$ cat config.mk
export PLATFORM = asap7
export DESIGN_NAME = seq_divider32
export DESIGN_NICKNAME = d
export VERILOG_FILES = /design/src/rtl/seq_divider32.sv
export SDC_FILE = /design/constraint.sdc
export NUM_CORES = 1
export LEC_CHECK = 0
export ABC_AREA = 1
export BUFFER_PORTS_ARGS = -buffer_cell BUFx2_ASAP7_75t_R
export CELL_PAD_IN_SITES_DETAIL_PLACEMENT = 1
export CELL_PAD_IN_SITES_GLOBAL_PLACEMENT = 1
export CORE_MARGIN = 2
export CORE_UTILIZATION = 48
export CORNER = BC
export CTS_BUF_LIST = BUFx4_ASAP7_75t_R BUFx8_ASAP7_75t_R BUFx16f_ASAP7_75t_R
export CTS_CLUSTER_DIAMETER = 30
export DETAILED_ROUTE_END_ITERATION = 10
export PLACE_DENSITY = 0.88
export REMOVE_ABC_BUFFERS = 1
export SETUP_SLACK_MARGIN = 20.0
export SLEW_MARGIN = 0
export SYNTH_ARGS = -nofsm -noshare
export SYNTH_HDL_FRONTEND = slang
export SYNTH_SLANG_ARGS = --single-unit
$ cat constraint.sdc
# times in ps, capacitances in fF
create_clock -name clk -period 400 [get_ports clk]
set_input_delay 80 -clock clk [delete_from_list [all_inputs] [get_ports clk]]
set_output_delay 80 -clock clk [all_outputs]
set_load 3 [all_outputs]
$ cat src/rtl/seq_divider32.sv
// seq_divider32: multi-cycle unsigned restoring divider with start/done handshake
module seq_divider32 #(
  parameter int n = 32
) (
  input  logic         clk,
  input  logic         nReset,
  input  logic         start,
  input  logic [n-1:0] Dividend,
  input  logic [n-1:0] Divisor,
  output logic         busy,
  output logic         done,
  output logic [n-1:0] Quotient,
  output logic [n-1:0] Remainder,
  output logic         divByZero
);
  localparam int CW = $clog2(n);
  typedef enum logic [1:0] {IDLE, RUN, FINISH} state_t;
  state_t         r_state;
  logic [n-1:0]   r_rem, r_q, r_div, r_quo, r_remo;
  logic [CW-1:0]  r_cnt;
  logic           r_busy, r_done, r_dbz;
  logic [n:0]     w_sh, w_trial;
  logic [n-1:0]   w_rn, w_qn;
  logic           w_accept;
  // restored remainder is always below the divisor, so its extra top bit is never needed between steps
  assign w_sh     = {r_rem, r_q[n-1]};
  assign w_trial  = w_sh + ~{1'b0, r_div} + {{n{1'b0}}, 1'b1};
  assign w_rn     = w_trial[n] ? w_sh[n-1:0] : w_trial[n-1:0];
  assign w_qn     = {r_q[n-2:0], ~w_trial[n]};
  assign w_accept = start && r_state != RUN;
  assign busy      = r_busy;
  assign done      = r_done;
  assign Quotient  = r_quo;
  assign Remainder = r_remo;
  assign divByZero = r_dbz;
  always_ff @(posedge clk or negedge nReset) begin
    if (!nReset) begin
      r_state <= IDLE;
      r_rem   <= '0;
      r_q     <= '0;
      r_div   <= '0;
      r_cnt   <= '0;
      r_busy  <= 1'b0;
      r_done  <= 1'b0;
      r_quo   <= '0;
      r_remo  <= '0;
      r_dbz   <= 1'b0;
    end else if (w_accept) begin
      r_div <= Divisor;
      r_rem <= '0;
      r_q   <= Dividend;
      r_cnt <= '0;
      if (Divisor == '0) begin
        r_state <= FINISH;
        r_busy  <= 1'b0;
        r_done  <= 1'b1;
        r_quo   <= '1;
        r_remo  <= Dividend;
        r_dbz   <= 1'b1;
      end else begin
        r_state <= RUN;
        r_busy  <= 1'b1;
        r_done  <= 1'b0;
      end
    end else if (r_state == RUN) begin
      r_rem <= w_rn;
      r_q   <= w_qn;
      r_cnt <= r_cnt + 1'b1;
      if (r_cnt == CW'(n - 1)) begin
        r_state <= FINISH;
        r_busy  <= 1'b0;
        r_done  <= 1'b1;
        r_quo   <= w_qn;
        r_remo  <= w_rn;
        r_dbz   <= 1'b0;
      end
    end else begin
      r_state <= IDLE;
      r_done  <= 1'b0;
    end
  end
endmodule

==> results of run 1 <==
## metrics by stage
step	util	hold WS (ps)	setup slack, ps	cell area, um2	setup TNS, ps
CTS	0.556	9.08	50.5	200	0
finish	0.556	10.4	42.9	200	0
detailed placement	0.534	38.4	64.1	192	0
floorplan	-	37.4	-281	176	-26583
global route	0.556	6.84	32.5	200	0
global placement	0.534	38.0	68.5	192	0
## cell type report
class / count / area share
Multi-Input combinational cell: 859 / 0.475
Clock buffer: 19 / 0.0272
Tap cell: 140 / 0.0204
Timing Repair Buffer: 148 / 0.0570
Sequential cell: 169 / 0.321
Tie cell: 169 / 0.0370
Inverter: 227 / 0.0506
Clock inverter: 13 / 0.0121
## cell families after synthesis
logic type      synth area share
simple gates               0.277
compound gates             0.204
buf+inv                   0.0913
flops                      0.367
xor+xnor                  0.0603
fa+ha+maj                0.00117
other cells             0.000250
## worst reg2reg max path: stages, from the launching register on
cell and delay [ps]:
DFFASRHQNx1 58, NAND2x1 22, INVx1 12, FAx1 35
INVx1 15, NOR2x1 12, OAI21x1 11, OAI21x1 18
AOI21x1 19, OAI21x1 21, NOR2x1 12, OAI21x1 12
BUFx3 33, NOR2x1 42, NOR2x2 15, AOI21x1 8
## metal layers
| metal | vias up | track usage | share of wire |
|---|---|---|---|
| M4 | 101 | 0.0220 | 0.085 |
| M7 | - | 0 | 0 |
| M2 | 6752 | 0.220 | 0.38 |
| M5 | 0 | 0.0206 | 0.028 |
| M3 | 711 | 0.195 | 0.50 |
| M6 | 0 | 0 | 0 |
| M1 | 4467 | - | - |
## final timing paths
kind | startpoint | end | slack (ps) | cells after the start
worst min register to register | r_q[11] | Quotient[12] | 32 | 1
max in group asynchronous | nReset | r_rem[28] | 274 | 2
worst max register to register | r_q[31] | r_rem[6] | 43 | 15
min in group asynchronous | nReset | Quotient[6] | 16 | 1
worst max-delay path | r_q[31] | r_rem[6] | 43 | 15
worst min-delay path | Divisor[27] | r_div[27] | 10 | 2
## cell usage in the layout, fill, tap and decap left out, types with 6 or more instances in the layout
master / instances
XOR2x2: 37
AO221x1: 31
AO21x1: 42
BUFx16f: 16
AND2x2: 75
TIEHIx1: 169
OAI21x1: 53
BUFx2: 132
XNOR2x2: 20
NOR2x1: 226
NAND2x2: 9
AOI21x1: 132
AOI22x1: 34
OR4x1: 10
DFFASRHQNx1: 169
INVx1: 219
BUFx3: 10
NAND2x1: 89
BUFx6f: 6
NOR2x2: 70
OA21x2: 6
## state kept, by name (all words and copies together), names as in the netlist
| signal | cells |
|---|---|
| busy | 1 |
| Remainder | 32 |
| Quotient | 32 |
| r_q | 32 |
| divByZero | 1 |
| r_rem | 32 |
| done | 1 |
| r_cnt | 5 |
| r_state | 1 |
| r_div | 32 |
==> results.cfg, run 1 <==
[run_status]
status = complete, no violations

[job]
drv_cap = 0

[yosys]
synth_cells = 1315
synth-main-ff-cell = DFFASRHQNx1
ys_ff_latch = 169
synth.top_cell.area_share = 0.367
synth_area_leaders = DFFASRHQNx1, NOR2x1, AOI21x1
synth_cell_types = 36
yosysMostFrequentCell = NOR2x1
synth-warning-count = 1
seq_area_frac_synth = 0.367
ys_async_sr_fraction = 1.00
synth_area_per_cell_um2 = 0.133
netlist_area_um2 = 175
synth_top_area_cell = DFFASRHQNx1
yosys-top-cells-count = NOR2x1, INVx1, DFFASRHQNx1, AOI21x1, NAND2x1

[placement]
dp.cells = 1712
post-dp-hpwl_um = 3240
port_buffers = 133
place_congestion = 0.610

[worst_setup_path]
end_kind = register
critPathBufInv = 3
crit_top_cell = OAI21x1
crit_path_top_delay_cell = DFFASRHQNx1
cp_cell_sequence = NAND2x1, INVx1, FAx1, INVx1, NOR2x1, OAI21x1, OAI21x1, AOI21x1, OAI21x1, NOR2x1, OAI21x1, BUFx3, NOR2x1, NOR2x2, AOI21x1
path_delay_family = compound AO/OA/AOI/OAI gates
start_kind = register
crit_path_max_fanout = 22
crit_required_ps = 468
max_stage_delay_ps = 58
crit_type = register to register
worst-endpoint-arrival_ps = 425

[finish]
seq_area_um2 = 64.1
final_nets = 1659
instances_no_fill = 1744
drive_gt1_frac = 0.256
area_delta_synth_final_pct = 14.2
n_antenna_cell = 0
fillers = 2549
multi_input_area_um2 = 94.8

[clock_network]
clk_path_buf_depth = 2
cts_tree = done
cts_resized = 0
clkTransAtPathRegs_ps = 16
cts.htree.levels = 4
ctsHoldBuffers = 0
cts_buffers = 17
clock-root-buffer = BUFx4
clk-insertion-delay-late_ps = 82
postCtsSetupBuffers = 0
clkSinkCount = 169

[hold_path]
min_path_type = input port to register

[timing]
fin_crit_sh = 0.893
drv_slew = 0
relSlewSlack = 0.489
tightest_slew_ps = 164
max_freq_mhz = 2800
fin_crit_ps = 357
rsz0062_at_grt = false
setup_viol = 0
hold_viol_final = 0
fin_skew_ps = 7.53

[detailed_routing]
drtPass1Iterations = 4
wl_m3_um = 2080
post_drt_wl_per_cell_um = 2.38
dr_total_vias = 12000
routed-wl-m4_um = 353
vias_per_cell = 6.90
routed_wl_um = 4140
drcViolationCount = 0
ant_nets = 0
m2_length_um = 1590
first_iter_violations = 288

[die]
die_x_um = 23.1
core_area_um2 = 359
die_h_um = 23.1
dieArea_um2 = 533
ios = 134
rows = 70
initial_utilization = 0.487

[grt]
grt_max_degree = 74
grt_pass1_vias = 11600
grt.total_usage = 0.0942
globalRouteOverflowTotal = 0
grt_first_pass_wirelength_um = 6420
Power of run 1 is not shown: default switching activity piles up to over one toggle a cycle in this logic, so the estimate is an artifact.
==> run 2, diff against run 1 <==
--- a/config.mk
+++ b/config.mk
@@ -9,7 +9,6 @@
 export BUFFER_PORTS_ARGS = -buffer_cell BUFx2_ASAP7_75t_R
 export CELL_PAD_IN_SITES_DETAIL_PLACEMENT = 1
 export CELL_PAD_IN_SITES_GLOBAL_PLACEMENT = 1
-export CORE_MARGIN = 2
 export CORE_UTILIZATION = 48
 export CORNER = BC
 export CTS_BUF_LIST = BUFx4_ASAP7_75t_R BUFx8_ASAP7_75t_R BUFx16f_ASAP7_75t_R
==> constraint.sdc (replaced) <==
# times in ps, capacitances in fF
create_clock -name clk -period 340 [get_ports clk]
set_input_delay 68 -clock clk [delete_from_list [all_inputs] [get_ports clk]]
set_output_delay 68 -clock clk [all_outputs]
set_load 3 [all_outputs]
==> results.cfg, run 2 (synthesis results as in run 1) <==
[run_status]
status = complete, no violations

[worst_setup_path]
max_stage_delay_ps = 44
crit_required_ps = 400
crit_path_max_fanout = 19
start_kind = register
worst-endpoint-arrival_ps = 372
crit_top_cell = OAI21x1
cp_cell_sequence = INVx1, NAND2x1, INVx1, FAx1, INVx1, NOR2x1, OAI21x1, OAI21x1, AOI21x1, OAI21x1, NOR2x1, OAI21x1, BUFx5, NOR2x1, NOR2x2, AOI21x1
crit_type = register to register
crit_path_top_delay_cell = DFFASRHQNx1
end_kind = register

[timing]
rsz0062_at_grt = false
setup_tns_ps = 0
relSlewSlack = 0.590
drv_slew = 0
hold_viol_final = 0
fin_crit_sh = 0.917
fin_skew_ps = 9.46
hold_ws_ps = 2.50
setup_viol = 0
fin_crit_ps = 312
tightest_slew_ps = 131
max_freq_mhz = 3210

[finish]
drive_gt1_frac = 0.283
n_antenna_cell = 0
final_util = 0.567
final_cell_mix = NOR2x1, INVx1, DFFASRHQNx1, TIEHIx1, BUFx2
area_delta_synth_final_pct = 16.6
final_nets = 1715
layout_commonest_cell = NOR2x1

[grt]
grt.total_usage = 0.114
grt_max_degree = 65
globalRouteOverflowTotal = 0
grt_first_pass_wirelength_um = 6340
grt_pass1_vias = 11900

[clock_network]
cts_buffers = 17
clkTransAtPathRegs_ps = 13
clock-root-buffer = BUFx4
clkSinkCount = 169
clk_path_buf_depth = 2
clk-insertion-delay-late_ps = 82
cts_tree = done
cts.htree.levels = 4

[detailed_routing]
dr_total_vias = 12300
wl_m3_um = 2110
m2_length_um = 1530
vias_per_cell = 6.84
drcViolationCount = 0
drtPass1Iterations = 4
post_drt_wl_per_cell_um = 2.30
ant_nets = 0
routed_wl_um = 4130
routed-wl-m4_um = 398
first_iter_violations = 247

[die]
initial_utilization = 0.487
dieArea_um2 = 444
core_area_um2 = 359
die_h_um = 21.1
rows = 70
ios = 134
die_x_um = 21.1

[placement]
post-dp-hpwl_um = 3170
port_buffers = 133
place_congestion = 0.593

[job]
drv_cap = 0

[hold_path]
min_path_type = input port to register
## run 2: changes by cell type in the layout (fill, tap and decap cells not counted), sizes merged
cell	change
INV	+2
BUF	+56
CKINVDC	-3
## run 2: worst paths after layout
| check | from | end | slack (ps) | depth (start not counted) |
|---|---|---|---|---|
| hold / removal | Divisor[7] | r_div[7] | 2 | 2 |
| hold reg to reg | r_q[29] | Quotient[30] | 32 | 1 |
| setup / recovery | r_div[0] | r_rem[10] | 28 | 16 |
| setup reg to reg | r_div[0] | r_rem[10] | 28 | 16 |
| max in group asynchronous | nReset | r_rem[29] | 237 | 3 |
| min in group asynchronous | nReset | Quotient[13] | 7 | 2 |
## run 2: worst max-delay path: cells and delay by family, from the launching register on
family                   cells  cell delay [ps]
buffers and inverters        4               67
flip-flops                   1               44
AO/OA/AOI/OAI                6               80
adder cells (fa/ha/maj)      1               18
AND/OR/NAND/NOR              5               65
## run 2: per-layer routing
layer  up-vias  GRT usage  part of all wire
M1        4578          -                 -
M2        6906      0.268              0.37
M3         718      0.240              0.51
M4         110     0.0227             0.096
M5           0     0.0220             0.024
M6           0          0                 0
M7           -          0                 0
## run 2: layout make-up
type	instances	area [um2]
multi-input combinational	859	95.0
tap	140	4.08
sequential	169	64.1
tie	169	7.39
clock buffer	19	5.44
inverter	227	10.1
timing repair buffer	204	16.2
clock inverter	12	1.55
fill	2566	155
## run 2: repair_timing
action                                  in CTS  in global routing
resized for setup                            2                  6
endpoints found under the hold margin       48                 10
endpoints found under the setup margin       9                 36
setup buffers                                0                 17
gates cloned                                 0                  0
hold buffers                                17                 10
pin swaps                                    0                  1
## run 2: stage by stage
stage / setup WS, ps / area (um2) / cells
6_report: 28.4 / 204 / 1799
4_1_cts: 23.4 / 201 / 1772
3_5_place_dp: 31.0 / 193 / 1724
3_3_place_gp: 36.4 / 193 / 1724
5_1_grt: 19.8 / 204 / 1799
2_1_floorplan: -341 / 176 / 1424
Power of run 2 is left out for the same reason.
==> run 3, diff against run 2 <==
--- a/config.mk
+++ b/config.mk
@@ -9,11 +9,13 @@
 export BUFFER_PORTS_ARGS = -buffer_cell BUFx2_ASAP7_75t_R
 export CELL_PAD_IN_SITES_DETAIL_PLACEMENT = 1
 export CELL_PAD_IN_SITES_GLOBAL_PLACEMENT = 1
+export CORE_MARGIN = 2
 export CORE_UTILIZATION = 48
 export CORNER = BC
 export CTS_BUF_LIST = BUFx4_ASAP7_75t_R BUFx8_ASAP7_75t_R BUFx16f_ASAP7_75t_R
 export CTS_CLUSTER_DIAMETER = 30
 export DETAILED_ROUTE_END_ITERATION = 10
+export GPL_TIMING_DRIVEN = 0
 export PLACE_DENSITY = 0.88
 export REMOVE_ABC_BUFFERS = 1
 export SETUP_SLACK_MARGIN = 20.0
==> results.cfg, run 3 (synthesis results as in run 1) <==
[clock_network]
clk_path_buf_depth = 2
clkSinkCount = 169
clk-insertion-delay-late_ps = 82
cts_buffers = 17
clkTransAtPathRegs_ps = 13
cts.htree.levels = 4
cts_tree = done
clock-root-buffer = BUFx4

[die]
initial_utilization = 0.487
rows = 70
dieArea_um2 = 533
die_x_um = 23.1
core_area_um2 = 359
die_h_um = 23.1
ios = 134

[timing]
setup_viol = 0
fin_skew_ps = 7.74
hold_ws_ps = 3.48
setup_tns_ps = 0
hold_viol_final = 0
relSlewSlack = 0.417
max_freq_mhz = 3160
rsz0062_at_grt = false
fin_crit_sh = 0.930
fin_crit_ps = 316
tightest_slew_ps = 187
drv_slew = 0

[worst_setup_path]
end_kind = register
crit_type = register to register
rr_startpoint = r_rem[21]
cp_cell_sequence = XOR2x1, NOR2x2, AOI21x1, OAI21x1, AOI21x1, OAI21x1, NOR2x2, OAI21x1, BUFx6f, BUFx16f, NOR2x2, NOR2x2, AOI21x1
crit_required_ps = 403
worstReg2RegEnd = Remainder[15]
worst-endpoint-arrival_ps = 379
crit_top_cell = NOR2x2
max_stage_delay_ps = 67
crit_path_top_delay_cell = DFFASRHQNx1
start_kind = register
reg2reg_slack_ps = 24
crit_path_max_fanout = 9
ff2ff_path_depth = 13

[placement]
dp.cells = 1708
post-dp-hpwl_um = 3160
port_buffers = 133
place_congestion = 0.591

[detailed_routing]
drcViolationCount = 0
wl_m3_um = 2290
first_iter_violations = 284
vias_per_cell = 6.95
post_drt_wl_per_cell_um = 2.44
m2_length_um = 1610
drtPass1Iterations = 4
routed-wl-m4_um = 374
ant_nets = 0
dr_total_vias = 12500
routed_wl_um = 4400

[finish]
instances_no_fill = 1806
final_nets = 1721
area_delta_synth_final_pct = 19.5
final_cell_mix = NOR2x1, INVx1, DFFASRHQNx1, TIEHIx1, BUFx2
final_util = 0.581
seq_area_um2 = 64.1
multi_input_area_um2 = 95.6
n_antenna_cell = 0
drive_gt1_frac = 0.286
layout_commonest_cell = NOR2x1
fillers = 2597

[run_status]
status = complete, no violations

[job]
drv_cap = 0

[grt]
grt_first_pass_wirelength_um = 6670
grt_max_degree = 60
grt.total_usage = 0.0976
grt_pass1_vias = 12000
globalRouteOverflowTotal = 0

[hold_path]
min_path_type = input port to register
whs_path_depth = 2
hp-start = Divisor[4]
min_to = r_div[4]
run 3: repair_timing:
item	CTS	global route
hold buffers	28	4
pin swaps	5	4
setup buffers	12	16
hold endpoints to repair	31	4
setup endpoints to repair	102	77
gates cloned	4	2
resized for setup	16	11
run 3: area by class of cell:
type / count / share of cell area
clock buffer: 18 / 0.0259
clock inverter: 14 / 0.0169
inverter: 227 / 0.0496
multi-input combinational: 863 / 0.458
sequential: 169 / 0.307
tap: 140 / 0.0195
tie: 169 / 0.0354
timing repair buffer: 206 / 0.0884
run 3: critical path: cells and delay by family, from the launching register on:
family          cells  cell delay (ps)
compound gates      6               92
flops               1               67
simple gates        4               55
buf+inv             2               38
xor+xnor            1               30
run 3: layer usage:
metal	up-vias	part of all wire	global-route usage
M1	4597	-	-
M2	7105	0.37	0.219
M3	727	0.52	0.211
M4	114	0.085	0.0183
M5	0	0.029	0.0224
M6	0	0	0
M7	-	0	0
run 3: how the worst max path moves through the flow:
stage / slack, ps / end / startpoint
floorplan: -341 / Remainder[10] / done
global placement: -536 / Remainder[10] / done
detailed placement: -242 / Remainder[10] / done
CTS: 22 / r_rem[13] / r_div[1]
global route: 16 / r_rem[26] / r_rem[21]
finish: 24 / Remainder[15] / r_rem[21]
run 3: per-stage QoR:
step | area (um2) | setup WS, ps
CTS | 207 | 21.8
global placement | 190 | -536
floorplan | 176 | -341
global route | 209 | 16.3
detailed placement | 193 | -242
finish | 209 | 23.9
Power of run 3 is left out for the same reason.
